File: src/rtl/neuron_pkg.sv
`default_nettype none
// ============================================================================
// Module   : neuron_pkg
// Purpose  : Shared constants and types for the time-multiplexed neuron
//            scheduler: default array geometry, FSM state encoding and the
//            configuration values loaded at reset.
// Revision : 1.0  initial release
// ============================================================================
package neuron_pkg;

  localparam int NUM_NEURONS  = 8;   // virtual neurons per sweep
  localparam int STATE_W      = 6;   // membrane / current / threshold width
  localparam int IDX_W        = 3;   // neuron index width on the ports
  localparam int THR_DEFAULT  = 32;  // threshold after reset
  localparam int LEAK_DEFAULT = 1;   // leak shift after reset

  typedef enum logic [1:0] {
    S_IDLE   = 2'd0,
    S_UPDATE = 2'd1,
    S_DONE   = 2'd2
  } sched_state_t;

endpackage
`default_nettype wire

File: src/rtl/neuron_update.sv
`default_nettype none
// ============================================================================
// Module   : neuron_update
// Purpose  : Combinational per-neuron update: leak, saturating add and
//            threshold compare. One instance is shared by all neurons.
// Ports    : i_state      current membrane state
//            i_cur        input current consumed this update
//            i_spike_prev spike flag from the previous sweep (refractory)
//            i_leak       leak shift amount 0..3
//            i_thr        firing threshold
//            o_state      new (saturated) membrane state
//            o_spike      new spike flag
// Revision : 1.0  initial release
// ============================================================================
module neuron_update #(
  parameter int STATE_W = neuron_pkg::STATE_W
) (
  input  logic [STATE_W-1:0] i_state,
  input  logic [STATE_W-1:0] i_cur,
  input  logic               i_spike_prev,
  input  logic [1:0]         i_leak,
  input  logic [STATE_W-1:0] i_thr,
  output logic [STATE_W-1:0] o_state,
  output logic               o_spike
);

  logic [STATE_W-1:0] w_leak_term;
  logic [STATE_W:0]   w_sum;

  // A neuron that fired last sweep contributes no retained potential.
  assign w_leak_term = i_spike_prev ? '0 : (i_state >> i_leak);

  // One extra bit catches overflow so the result can clamp to all-ones.
  assign w_sum   = {1'b0, i_cur} + {1'b0, w_leak_term};
  assign o_state = w_sum[STATE_W] ? {STATE_W{1'b1}} : w_sum[STATE_W-1:0];
  assign o_spike = (o_state >= i_thr);

endmodule
`default_nettype wire

File: src/rtl/neuron_scheduler.sv
`default_nettype none
// ============================================================================
// Module   : neuron_scheduler
// Purpose  : Sweeps NUM_NEURONS virtual neurons through one shared update
//            datapath, one neuron per cycle, on each step pulse.
// Ports    : clk, reset        clock, synchronous active-high reset
//            i_step            starts a sweep (ignored unless idle)
//            i_wr_en/idx/cur   input-current buffer write
//            i_cfg_we/thr/leak threshold and leak update (idle only)
//            o_busy            sweep in progress
//            o_done            one-cycle pulse at sweep end
//            o_spike_vec       spike flags of the last completed sweep
//            o_state_idx/out   neuron being updated and its new state
// Revision : 1.0  initial release
// ============================================================================
module neuron_scheduler #(
  parameter int NUM_NEURONS = neuron_pkg::NUM_NEURONS,
  parameter int STATE_W     = neuron_pkg::STATE_W
) (
  input  logic                          clk,
  input  logic                          reset,
  input  logic                          i_step,
  input  logic                          i_wr_en,
  input  logic [neuron_pkg::IDX_W-1:0]  i_wr_idx,
  input  logic [STATE_W-1:0]            i_wr_cur,
  input  logic                          i_cfg_we,
  input  logic [STATE_W-1:0]            i_cfg_thr,
  input  logic [1:0]                    i_cfg_leak,
  output logic                          o_busy,
  output logic                          o_done,
  output logic [NUM_NEURONS-1:0]        o_spike_vec,
  output logic [neuron_pkg::IDX_W-1:0]  o_state_idx,
  output logic [STATE_W-1:0]            o_state_out
);

  import neuron_pkg::*;

  localparam logic [IDX_W:0]   c_NUM      = (IDX_W+1)'(NUM_NEURONS);
  localparam logic [IDX_W-1:0] c_LAST_IDX = IDX_W'(NUM_NEURONS - 1);

  sched_state_t r_fsm;
  sched_state_t w_fsm_next;

  logic [IDX_W-1:0]       r_idx;
  logic [STATE_W-1:0]     r_thr;
  logic [1:0]             r_leak;
  logic [STATE_W-1:0]     r_mem [NUM_NEURONS];
  logic [STATE_W-1:0]     r_cur [NUM_NEURONS];
  logic [NUM_NEURONS-1:0] r_spike;
  logic [NUM_NEURONS-1:0] r_spike_vec;

  logic                   w_busy;
  logic                   w_done;
  logic                   w_last;
  logic                   w_wr_ok;
  logic [STATE_W-1:0]     w_upd_state;
  logic                   w_upd_spike;
  logic [NUM_NEURONS-1:0] w_spike_merged;

  assign w_last  = (r_idx == c_LAST_IDX);
  assign w_wr_ok = i_wr_en && ({1'b0, i_wr_idx} < c_NUM);

  // --------------------------------------------------------------------------
  // FSM
  // --------------------------------------------------------------------------
  always_ff @(posedge clk) begin
    if (reset) begin
      r_fsm <= S_IDLE;
    end else begin
      r_fsm <= w_fsm_next;
    end
  end

  always_comb begin
    w_fsm_next = r_fsm;
    w_busy     = 1'b0;
    w_done     = 1'b0;
    case (r_fsm)
      S_IDLE: begin
        if (i_step) begin
          w_fsm_next = S_UPDATE;
        end
      end
      S_UPDATE: begin
        w_busy = 1'b1;
        if (w_last) begin
          w_fsm_next = S_DONE;
        end
      end
      S_DONE: begin
        w_done     = 1'b1;
        w_fsm_next = S_IDLE;
      end
      default: begin
        w_fsm_next = S_IDLE;
      end
    endcase
  end

  // Neuron pointer: walks 0..N-1 during UPDATE, parked at 0 otherwise so
  // the index output reads 0 outside a sweep.
  always_ff @(posedge clk) begin
    if (reset) begin
      r_idx <= '0;
    end else if (w_busy && !w_last) begin
      r_idx <= r_idx + IDX_W'(1);
    end else begin
      r_idx <= '0;
    end
  end

  // --------------------------------------------------------------------------
  // Configuration (only accepted while idle)
  // --------------------------------------------------------------------------
  always_ff @(posedge clk) begin
    if (reset) begin
      r_thr  <= STATE_W'(THR_DEFAULT);
      r_leak <= 2'(LEAK_DEFAULT);
    end else if (i_cfg_we && (r_fsm == S_IDLE)) begin
      r_thr  <= i_cfg_thr;
      r_leak <= i_cfg_leak;
    end
  end

  // --------------------------------------------------------------------------
  // Shared datapath
  // --------------------------------------------------------------------------
  neuron_update #(
    .STATE_W (STATE_W)
  ) u_update (
    .i_state      (r_mem[r_idx]),
    .i_cur        (r_cur[r_idx]),
    .i_spike_prev (r_spike[r_idx]),
    .i_leak       (r_leak),
    .i_thr        (r_thr),
    .o_state      (w_upd_state),
    .o_spike      (w_upd_spike)
  );

  // --------------------------------------------------------------------------
  // Per-neuron storage
  // --------------------------------------------------------------------------
  always_ff @(posedge clk) begin
    if (reset) begin
      for (int i = 0; i < NUM_NEURONS; i++) begin
        r_mem[i] <= '0;
        r_cur[i] <= '0;
      end
      r_spike <= '0;
    end else begin
      for (int i = 0; i < NUM_NEURONS; i++) begin
        if (w_busy && (r_idx == IDX_W'(i))) begin
          r_mem[i]   <= w_upd_state;
          r_spike[i] <= w_upd_spike;
        end
        // A write landing on the neuron being consumed wins over the clear:
        // the datapath already read the old value this cycle, so the new
        // value is kept for the following sweep.
        if (w_wr_ok && (i_wr_idx == IDX_W'(i))) begin
          r_cur[i] <= i_wr_cur;
        end else if (w_busy && (r_idx == IDX_W'(i))) begin
          r_cur[i] <= '0;
        end
      end
    end
  end

  // Spike flags including the update happening this cycle, so the last
  // neuron's result is present when the vector is captured.
  always_comb begin
    w_spike_merged = r_spike;
    if (w_busy) begin
      w_spike_merged[r_idx] = w_upd_spike;
    end
  end

  // Captured on the final update edge so the vector is already valid in the
  // DONE cycle, alongside the done pulse.
  always_ff @(posedge clk) begin
    if (reset) begin
      r_spike_vec <= '0;
    end else if (w_busy && w_last) begin
      r_spike_vec <= w_spike_merged;
    end
  end

  // --------------------------------------------------------------------------
  // Outputs
  // --------------------------------------------------------------------------
  assign o_busy      = w_busy;
  assign o_done      = w_done;
  assign o_spike_vec = r_spike_vec;
  assign o_state_idx = r_idx;
  assign o_state_out = w_busy ? w_upd_state : '0;

endmodule
`default_nettype wire

File: config.mk
export PLATFORM = asap7
export DESIGN_NAME = neuron_scheduler
export DESIGN_NICKNAME = d
export VERILOG_FILES = /design/src/rtl/neuron_pkg.sv /design/src/rtl/neuron_update.sv /design/src/rtl/neuron_scheduler.sv
export SDC_FILE = /design/constraint.sdc
export NUM_CORES = 1
export LEC_CHECK = 0
export BUFFER_PORTS_ARGS = -buffer_cell BUFx4_ASAP7_75t_R
export CORE_MARGIN = 1.5
export CORE_UTILIZATION = 61
export CORNER = TC
export CTS_CLUSTER_DIAMETER = 30
export DETAILED_ROUTE_END_ITERATION = 8
export PLACE_DENSITY = 0.8
export RECOVER_POWER = 50
export SYNTH_ARGS = -nofsm -noshare
export SYNTH_HDL_FRONTEND = slang
export SYNTH_SLANG_ARGS = --single-unit
File: constraint.sdc
# times in ps, capacitances in fF
create_clock -name clk -period 800 [get_ports clk]
set_input_delay 80 -clock clk [delete_from_list [all_inputs] [get_ports clk]]
set_output_delay 80 -clock clk [all_outputs]
set_load 0.5 [all_outputs]
==> results of run 1 <==
## final timing paths
kind | slack [ps] | start | cells after the start | to
worst min-delay path | 31 | i_wr_cur[2] | 2 | r_cur[5][2]$_SDFFCE_PP0P_
worst max-delay path | 29 | o_state_idx[1]$_SDFF_PP0_ | 13 | o_state_out[5]
worst min register to register | 52 | r_mem[1][2]$_SDFFCE_PN0P_ | 1 | r_mem[1][2]$_SDFFCE_PN0P_
worst max register to register | 145 | o_state_idx[1]$_SDFF_PP0_ | 13 | r_spike[1]$_SDFFE_PP0P_
## cell usage after synthesis (3+ instances only)
master      n
OA211x2    32
AOI21x1     9
OA21x2     20
AO222x2     5
OA222x2     4
OAI21x1    15
BUFx3      10
OR4x1      10
AND4x1     12
OR3x1      19
OAI22x1    55
XNOR2x2     4
BUFx2      36
BUFx12f     3
AO21x1     40
INVx1      92
AND2x2     39
AO31x2      3
NOR2x1     25
DFFHQNx1  125
AOI22x1     6
NAND2x1    38
AO22x1     44
AND3x1     28
OR2x2       7
AO32x1     11
AOI221x1    3
AO221x1     8
## area by class of cell
type,instances,share of cell area
clock buffers,25,0.0526
repair buffers,44,0.0419
clock inverters,7,0.00638
flip-flops and latches,125,0.347
well taps,92,0.0255
multi-input cells,454,0.488
inverters,93,0.0391
## registers in the layout, summed over array words and instances (netlist names)
register and count:
r_fsm 2, o_spike_vec 8, r_spike 8, r_leak 2, r_cur 48, r_thr 6, r_mem 48, o_state_idx 3
## cells by family (layout without fill, tap and decap cells)
logic type,Yosys count,in the layout
AOI/OAI and AO/OA,264,264
and+or+nand+nor,183,183
buffers and inverters,146,169
DFF,125,125
xor gates and xnor gates,4,4
adders and majority gates,3,3
## critical path, stage by stage (launching register included)
cell and delay, ps:
DFFHQNx2 97, INVx3 46, AO21x1 34, AO221x1 50, OA21x2 53, AO33x2 56, NAND2x1 17, FAx1 29
MAJx2 37, AOI221x1 24, OR2x2 34, OA21x2 62, NOR2x1 22, BUFx4 31
## metal layers
layer | GRT usage | wire length, um | part of all wire
M3 | 0.210 | 1050 | 0.48
M2 | 0.261 | 790 | 0.36
M7 | 0 | 0 | 0
M4 | 0.0382 | 315 | 0.14
M6 | 0 | 3 | 0.0014
M5 | 0.0249 | 52 | 0.023
## layout by cell type, fill, tap and decap left out, drive strengths merged, types with 6 or more instances in the layout
cell type  count
OAI22         55
INV          100
OA211         32
AND2          39
BUF           69
AO32          11
DFFHQN       125
OR4           10
OR2            7
AND3          28
AND4          12
AOI21          9
NAND2         39
OAI21         15
AOI22          6
NOR2          26
AO21          41
AO22          44
OA21          20
AO221          8
OR3           19
## power breakdown
group	internal, mW	switching (mW)
combinational	0.0217	0.0355
sequential	0.190	0.00297
clock	0.150	0.0833
total	0.362	0.122
## metrics by stage
| stage | std cells | worst slack [ps] | power, mW | instance area (sq um) | hold slack [ps] |
|---|---|---|---|---|---|
| detailed placement | 808 | 119 | 0.255 | 98.9 | 51.2 |
| finish | 840 | 28.7 | 0.484 | 105 | 31.2 |
| global placement | 808 | 125 | 0.255 | 98.9 | 51.0 |
| floorplan | 725 | 197 | 0.248 | 96.6 | 49.9 |
| global route | 840 | 8.66 | 0.492 | 105 | 27.2 |
| CTS | 840 | 25.6 | 0.483 | 105 | 30.4 |
==> flow_summary_export.csv, run 1 <==
group,metric,value,unit
cells_and_area,drive_above_1_share,0.275,
global_route,grt_overflow,0,
synth,synth_xor_area_frac,0.00664,
clock_network,cts_buffer_depth,2,
synth,syn-num-nets,748,
cells_and_area,fillCellCount,764,
cells_and_area,regArea,36.5,sq um
synth,ys_top_cells_by_area,"DFFHQNx1 38%, OAI22x1 8.3%, AO22x1 6.0%, INVx1 4.2%, OA211x2 3.9%",
place,gp_congestion,0.619,
worst_setup_path,required,720,ps
global_route,grt_pass1_wl,3.43,mm
clock_network,cts_buffers,17,
synth,synth_top_area_share,0.377,
drt,drtAntennaViolNets,0,
floorplan,io_pins,41,
synth,synthSimpleGateAreaFrac,0.172,
power_and_ir_drop,power_density,4600,nW/um^2
global_route,grt.total_usage,0.110,
place,dp_hpwl,1.61,mm
synth,ys_ff_latch,125,
worst_setup_path,cp.arrival,691,ps
global_route,grt_pass1_vias,6314,
clock_network,cts-resized-gates,0,
drt,drtIter0Drc,189,
drt,totalWireLength,2.21,mm
drt,routedWlPerCell,2.64,um
drt,drc,0,
sta,max_slew.worst_pin.slew,200,ps
worst_setup_path,cp-end-kind,"primary output",
synth,synth_warnings,1,
power_and_ir_drop,peakVddDrop,1610,uV
clock_network,cts_tree,"built",
sta,fin_crit,771,ps
synth,synth_fa_ha_area_frac,0.00483,
clock_network,ctsRootBufferMaster,"BUFx4",
synth,yosysTopAreaCell,"DFFHQNx1",
sta,setup_viol,0,
floorplan,core,156,sq um
synth,synth_comb_area_leader,"compound AO/OA/AOI/OAI gates",
global_route,grt_max_degree,28,
place,io_buffers,40,
worst_setup_path,critical_path_class,"flop to primary output",
synth,synthCells,725,
sta,finalMaxSlewViolations,0,
synth,synthDistinctLibCells,44,
floorplan,die_h,15.6,um
worst_setup_path,start_kind,"flop",
worst_setup_path,path_max_fanout,21,
drt,firstDrtPassIters,4,
clock_network,clock_latency,85,ps
floorplan,initial_core_util,0.621,
sta,max_freq,1300,MHz
sta,slew_headroom,0.375,
worst_hold_path,hold_class,"primary input to flop",
synth,synthesis.area,96.6,sq um
drt,num_vias,7309,
sta,skew,5.49,ps
cells_and_area,area_delta_synth_final,8.81,%
sta,final.setup.tns,0,ps
sta,period_share,0.964,
cells_and_area,postLayoutCoreUtil,0.676,
clock_network,clkSinkCount,125,
synth,synth-async-reset-ratio,0,
floorplan,num_rows,46,
clock_network,path_clk_slew,16,ps
sta,rsz0062_at_grt,"false",
run,cap_violations,0,
synth,avgSynthCellArea,0.133,sq um
synth,synth_ff_type,"DFFHQNx1",
synth,synth_compound_area_frac,0.347,
run_status,status,"finished clean",
cells_and_area,multi_input_area,51.2,sq um
sta,hold_viol_final,0,
cells_and_area,antenna_cells,0,
cells_and_area,layout.nets,758,
power_and_ir_drop,p_leak,98.7,nW
floorplan,die_area,243,sq um
clock_network,htree_num_levels,4,
drt,drt-vias-per-instance,8.70,
floorplan,die_w,15.6,um
clock_network,postCtsHoldBufs,0,
clock_network,postCtsSetupBuffers,0,
synth,yosysSeqAreaShare,0.377,
Power figures use the tool's default switching activity.
==> inputs of run 2 (changes only) <==
--- a/config.mk
+++ b/config.mk
@@ -13,2 +13,3 @@
 export DETAILED_ROUTE_END_ITERATION = 8
+export HOLD_SLACK_MARGIN = 10.0
 export PLACE_DENSITY = 0.8
==> constraint.sdc (replaced) <==
# times in ps, capacitances in fF
create_clock -name clk -period 800 [get_ports clk]
set_input_delay 120 -clock clk [delete_from_list [all_inputs] [get_ports clk]]
set_output_delay 120 -clock clk [all_outputs]
set_load 0.5 [all_outputs]
==> run 2 against run 1 <==
  * Worst hold slack improved by 20 ps
  * Non-clock buffer count rose by 4
  * Global-route usage rose by 0.32 points
  * Routed wire length rose by 2.9%
  * Sequential share of layout area rose by 0.13 points
  * Count of clock-buffer cells in the layout fell by 3
  * Core utilization fell by 0.25 points
  * Clock power fell by 14%
  * Sequential cell count did not move
  * Register-to-register slack barely moved
  * Clock skew fell by 0.19 ps
==> flow_summary_export.csv, run 2 (synthesized netlist as in run 1, its figures left out) <==
group,metric,value,unit
run_status,status,"finished clean",
power_and_ir_drop,p_leak,97.8,nW
cells_and_area,layout_commonest_cell,"DFFHQNx1",
cells_and_area,postLayoutCoreUtil,0.673,
clock_network,htree_num_levels,4,
drt,drtIter0Drc,244,
power_and_ir_drop,pwr-share-seq,0.428,
drt,routedWlPerCell,2.70,um
sta,setup_viol,0,
drt,num_vias,7345,
cells_and_area,area_delta_synth_final,8.41,%
global_route,grt_pass1_wl,3.51,mm
global_route,grt_pass1_vias,6650,
worst_setup_path,start_kind,"flop",
drt,totalWireLength,2.28,mm
power_and_ir_drop,power.internal,0.329,mW
sta,worst_slack,20.4,ps
power_and_ir_drop,finalPower,0.452,mW
clock_network,path_clk_slew,16,ps
place,post_dp_cell_area,99.2,sq um
floorplan,num_rows,46,
sta,rsz0062_at_grt,"false",
clock_network,ctsRootBufferMaster,"BUFx4",
worst_setup_path,path_max_fanout,17,
power_and_ir_drop,power_density,4320,nW/um^2
clock_network,clkSinkCount,125,
sta,max_freq,1280,MHz
place,gp_congestion,0.607,
global_route,grt_overflow,0,
global_route,grt_max_degree,32,
clock_network,cts_tree,"built",
drt,drtAntennaViolNets,0,
clock_network,cts_buffer_depth,2,
sta,max_slew.worst_pin.slew,200,ps
place,place_inst,811,
cells_and_area,fin_cells,844,
cells_and_area,layout.nets,762,
place,dp_hpwl,1.68,mm
floorplan,die_h,15.6,um
floorplan,io_pins,41,
sta,hold_viol_final,0,
cells_and_area,reg.largest.list,"r_cur (48), r_mem (48)",
sta,whs,51.4,ps
worst_setup_path,cp-end-kind,"primary output",
clock_network,clock_latency,85,ps
sta,fin_crit,780,ps
power_and_ir_drop,p_sw_frac,0.271,
worst_setup_path,cp.arrival,660,ps
drt,drc,0,
worst_hold_path,hold_class,"flop to flop",
power_and_ir_drop,p_switching,0.123,mW
power_and_ir_drop,peakVddDrop,1490,uV
worst_setup_path,critical_path_class,"flop to primary output",
sta,finalMaxSlewViolations,0,
drt,drt-vias-per-instance,8.70,
clock_network,cts_buffers,17,
cells_and_area,fin_area,105,sq um
clock_network,cts-resized-gates,0,
floorplan,initial_core_util,0.621,
sta,final.setup.tns,0,ps
global_route,grt.total_usage,0.113,
cells_and_area,antenna_cells,0,
worst_setup_path,required,680,ps
sta,slew_headroom,0.375,
floorplan,die_w,15.6,um
place,io_buffers,40,
cells_and_area,drive_above_1_share,0.278,
place,place_ws,103,ps
sta,skew,5.30,ps
floorplan,die_area,243,sq um
floorplan,core,156,sq um
power_and_ir_drop,clkPwrFrac,0.444,
sta,period_share,0.974,
drt,firstDrtPassIters,4,
power_and_ir_drop,p_comb_frac,0.128,
run,cap_violations,0,
cells_and_area,final_cell_mix,"124 x DFFHQNx1, 92 x INVx1, 55 x OAI22x1",
worst_setup_path,r2r_setup_slack,144,ps
==> run 2: timing repair <==
| action | CTS | global route |
|---|---|---|
| endpoints found under the setup margin | 0 | 4 |
| setup buffers | 0 | 1 |
| hold buffers | 0 | 0 |
==> run 2: power groups by stage <==
| stage | Clock (mW) | Sequential [mW] | Combinational [mW] |
|---|---|---|---|
| floorplan | 0 | 0.198 | 0.0503 |
| global placement | 0 | 0.199 | 0.0564 |
| detailed placement | 0 | 0.199 | 0.0569 |
| CTS | 0.201 | 0.194 | 0.0572 |
| global route | 0.208 | 0.193 | 0.0600 |
| finish | 0.201 | 0.193 | 0.0581 |
==> run 2: cell type report <==
class                      instances  area (sq um)
tap                               92          2.68
clock inverter                    10          1.12
fill                             731          50.9
clock buffer                      22          4.32
sequential                       125          36.5
inverter                          93          4.08
multi-input combinational        454          51.2
timing repair buffer              48          4.80
==> run 2: worst paths after layout <==
kind | start | end | cells after the start
worst max-delay path | o_state_idx[0]$_SDFF_PP0_ | o_state_out[1] | 14
worst min-delay path | r_mem[0][2]$_SDFFCE_PN0P_ | r_mem[0][2]$_SDFFCE_PN0P_ | 1
worst min register to register | r_mem[0][2]$_SDFFCE_PN0P_ | r_mem[0][2]$_SDFFCE_PN0P_ | 1
worst max register to register | o_state_idx[0]$_SDFF_PP0_ | r_spike[1]$_SDFFE_PP0P_ | 15
==> run 2: routing by layer <==
metal	vias up	GRT usage	routed length, um
M1	2659	-	-
M2	3998	0.259	815
M3	623	0.225	1110
M4	65	0.0333	294
M5	0	0.0307	58
M6	0	0	0
M7	-	0	0
==> run 2: worst max-delay path, cell delays in order, from the launching register on <==
cell and delay [ps]:
DFFHQNx1 81, BUFx3 48, NOR2x1 23, AND3x1 24
AO221x1 48, OA21x2 51, AO33x2 56, NAND2x1 16
FAx1 30, MAJx2 37, AOI221x1 26, OR2x2 34
AND2x2 45, NOR2x1 18, BUFx4 31
==> inputs of run 3 (changes only) <==
CORE_UTILIZATION = 37   (was 61)
PLACE_DENSITY = 0.53   (was 0.8)
==> run 3 against run 2 <==
  * Clock skew increased by 0.79 ps
  * Global-route usage decreased by 3.3 points
  * Largest cell class unchanged
  * Clock power increased by 8%
  * Register-to-register slack got worse by 5 ps
  * Largest power group unchanged
  * Critical path type unchanged
==> flow_summary_export.csv, run 3 (synthesized netlist as in run 1, its figures left out) <==
group,metric,value,unit
clock_network,clkSinkCount,125,
sta,hold_viol_final,0,
power_and_ir_drop,peakVddDrop,1500,uV
clock_network,ctsRootBufferMaster,"BUFx4",
drt,drc,0,
drt,drt-vias-per-instance,8.23,
run_status,status,"finished clean",
cells_and_area,fillCellCount,1228,
worst_setup_path,critPathSlowestCell,"DFFHQNx2",
drt,wl_m4,231,um
sta,slew_headroom,0.351,
sta,skew,6.09,ps
worst_setup_path,rr_endpoint,"r_spike[1]$_SDFFE_PP0P_",
worst_setup_path,crit_top_cell,"AND2x2",
global_route,grt.total_usage,0.0800,
worst_setup_path,path_cells,"BUFx3, AND2x2, AO221x1, OA21x2, AO33x2, NAND2x1, FAx1, MAJx2, AOI221x1, OR2x2, AND2x2, NOR2x1, BUFx4",
floorplan,die_w,19.2,um
drt,routedWlPerCell,2.85,um
worst_setup_path,critical_path_class,"flop to primary output",
global_route,grt_max_degree,29,
cells_and_area,drive_above_1_share,0.281,
clock_network,postCtsHoldBufs,0,
worst_setup_path,path_max_fanout,14,
clock_network,path_clk_slew,16,ps
power_and_ir_drop,clkPwrFrac,0.463,
clock_network,clock_latency,85,ps
worst_setup_path,path_depth,13,
power_and_ir_drop,power_density,4420,nW/um^2
floorplan,initial_core_util,0.377,
global_route,grt_pass1_wl,3.66,mm
floorplan,core,256,sq um
worst_setup_path,critPathMaxStageDelay,85,ps
run,cap_violations,0,
drt,drtAntennaViolNets,0,
power_and_ir_drop,p_comb_frac,0.125,
worst_setup_path,cp-end-kind,"primary output",
sta,setup_viol,0,
power_and_ir_drop,p_sw_frac,0.275,
worst_setup_path,cp.arrival,656,ps
power_and_ir_drop,p_leak,99.4,nW
drt,route.m3.wl,1.14,mm
worst_setup_path,timing.rr.start,"o_state_idx[0]$_SDFF_PP0_",
sta,worst_slack,24.0,ps
cells_and_area,layout.nets,764,
power_and_ir_drop,p_switching,0.129,mW
sta,finalMaxSlewViolations,0,
cells_and_area,antenna_cells,0,
cells_and_area,final_cell_mix,"123 x DFFHQNx1, 92 x INVx1, 55 x OAI22x1",
sta,final.setup.tns,0,ps
power_and_ir_drop,power.internal,0.340,mW
clock_network,cts_tree,"built",
power_and_ir_drop,finalPower,0.469,mW
worst_setup_path,r2r_setup_slack,139,ps
power_and_ir_drop,pwr-share-seq,0.412,
clock_network,htree_num_levels,4,
place,post_dp_cell_area,99.8,sq um
worst_setup_path,reg2reg_depth,14,
place,dp_hpwl,1.81,mm
cells_and_area,layout_commonest_cell,"DFFHQNx1",
worst_setup_path,critical-path-top-delay-family,"compound AO/OA/AOI/OAI gates",
cells_and_area,reg.largest.list,"r_cur (48), r_mem (48)",
floorplan,die_area,367,sq um
drt,num_vias,7176,
worst_setup_path,startpoint,"o_state_idx[0]$_SDFF_PP0_",
place,place_ws,86.7,ps
floorplan,num_rows,59,
worst_setup_path,required,680,ps
worst_setup_path,start_kind,"flop",
sta,fin_crit,776,ps
floorplan,io_pins,41,
global_route,grt_overflow,0,
sta,period_share,0.970,
drt,m2Wirelength,1.07,mm
worst_hold_path,hold_class,"flop to flop",
drt,totalWireLength,2.49,mm
cells_and_area,fin_area,106,sq um
sta,max_slew.worst_pin.slew,208,ps
sta,max_freq,1290,MHz
place,io_buffers,40,
place,gp_congestion,0.589,
drt,firstDrtPassIters,4,
worst_setup_path,crit_buf_inv,2,
clock_network,cts_buffers,17,
cells_and_area,postLayoutCoreUtil,0.414,
global_route,grt_pass1_vias,6301,
drt,drtIter0Drc,159,
floorplan,die_h,19.2,um
sta,rsz0062_at_grt,"false",
worst_setup_path,cp-endpoint,"o_state_out[1]",
clock_network,cts_buffer_depth,2,
cells_and_area,area_delta_synth_final,9.96,%
## run 3: worst min path at each step
stage | start | depth (start not counted) | end | slack (ps)
after global routing | r_mem[3][4]$_SDFFCE_PN0P_ | 1 | r_mem[3][4]$_SDFFCE_PN0P_ | 53
after CTS | r_mem[0][1]$_SDFFCE_PN0P_ | 1 | r_mem[0][1]$_SDFFCE_PN0P_ | 52
after floorplan | r_mem[0][1]$_SDFFCE_PN0P_ | 1 | r_mem[0][1]$_SDFFCE_PN0P_ | 50
final | r_mem[0][1]$_SDFFCE_PN0P_ | 1 | r_mem[0][1]$_SDFFCE_PN0P_ | 52
after global placement | r_mem[4][4]$_SDFFCE_PN0P_ | 1 | r_mem[4][4]$_SDFFCE_PN0P_ | 52
after detailed placement | r_mem[3][4]$_SDFFCE_PN0P_ | 1 | r_mem[3][4]$_SDFFCE_PN0P_ | 52
## run 3: per-stage QoR
stage / hold WS, ps / std cells
after CTS: 52.0 / 868
after global routing: 53.3 / 872
final: 51.8 / 872
after global placement: 51.6 / 836
after floorplan: 49.9 / 725
after detailed placement: 52.0 / 836
## run 3: timing repair
action	in CTS	in global routing
endpoints found under the setup margin	4	4
setup buffers	0	4
gates resized for setup	1	1
## run 3: metal layers
| layer | global-route usage | vias to the layer above | part of all wire |
|---|---|---|---|
| M7 | 0 | - | 0 |
| M5 | 0.0151 | 0 | 0.017 |
| M4 | 0.0242 | 42 | 0.093 |
| M3 | 0.149 | 458 | 0.46 |
| M1 | - | 2663 | - |
| M2 | 0.202 | 4013 | 0.43 |
| M6 | 0 | 0 | 0 |
## run 3: power by group through the flow
stage	registers [mW]	clock network [mW]	logic, mW
2_1_floorplan	0.198	0	0.0503
3_3_place_gp	0.199	0	0.0575
3_5_place_dp	0.199	0	0.0576
4_1_cts	0.193	0.219	0.0579
5_1_grt	0.193	0.225	0.0609
6_report	0.193	0.217	0.0586
## run 3: final cells by class
type	instances	area, sq um	area share
multi-input cells	454	51.2	0.482
inverters	93	4.10	0.0386
flip-flops and latches	125	36.5	0.343
clock buffers	21	4.56	0.0430
well taps	118	3.44	0.0324
clock inverters	11	1.33	0.0125
repair buffers	50	5.06	0.0476
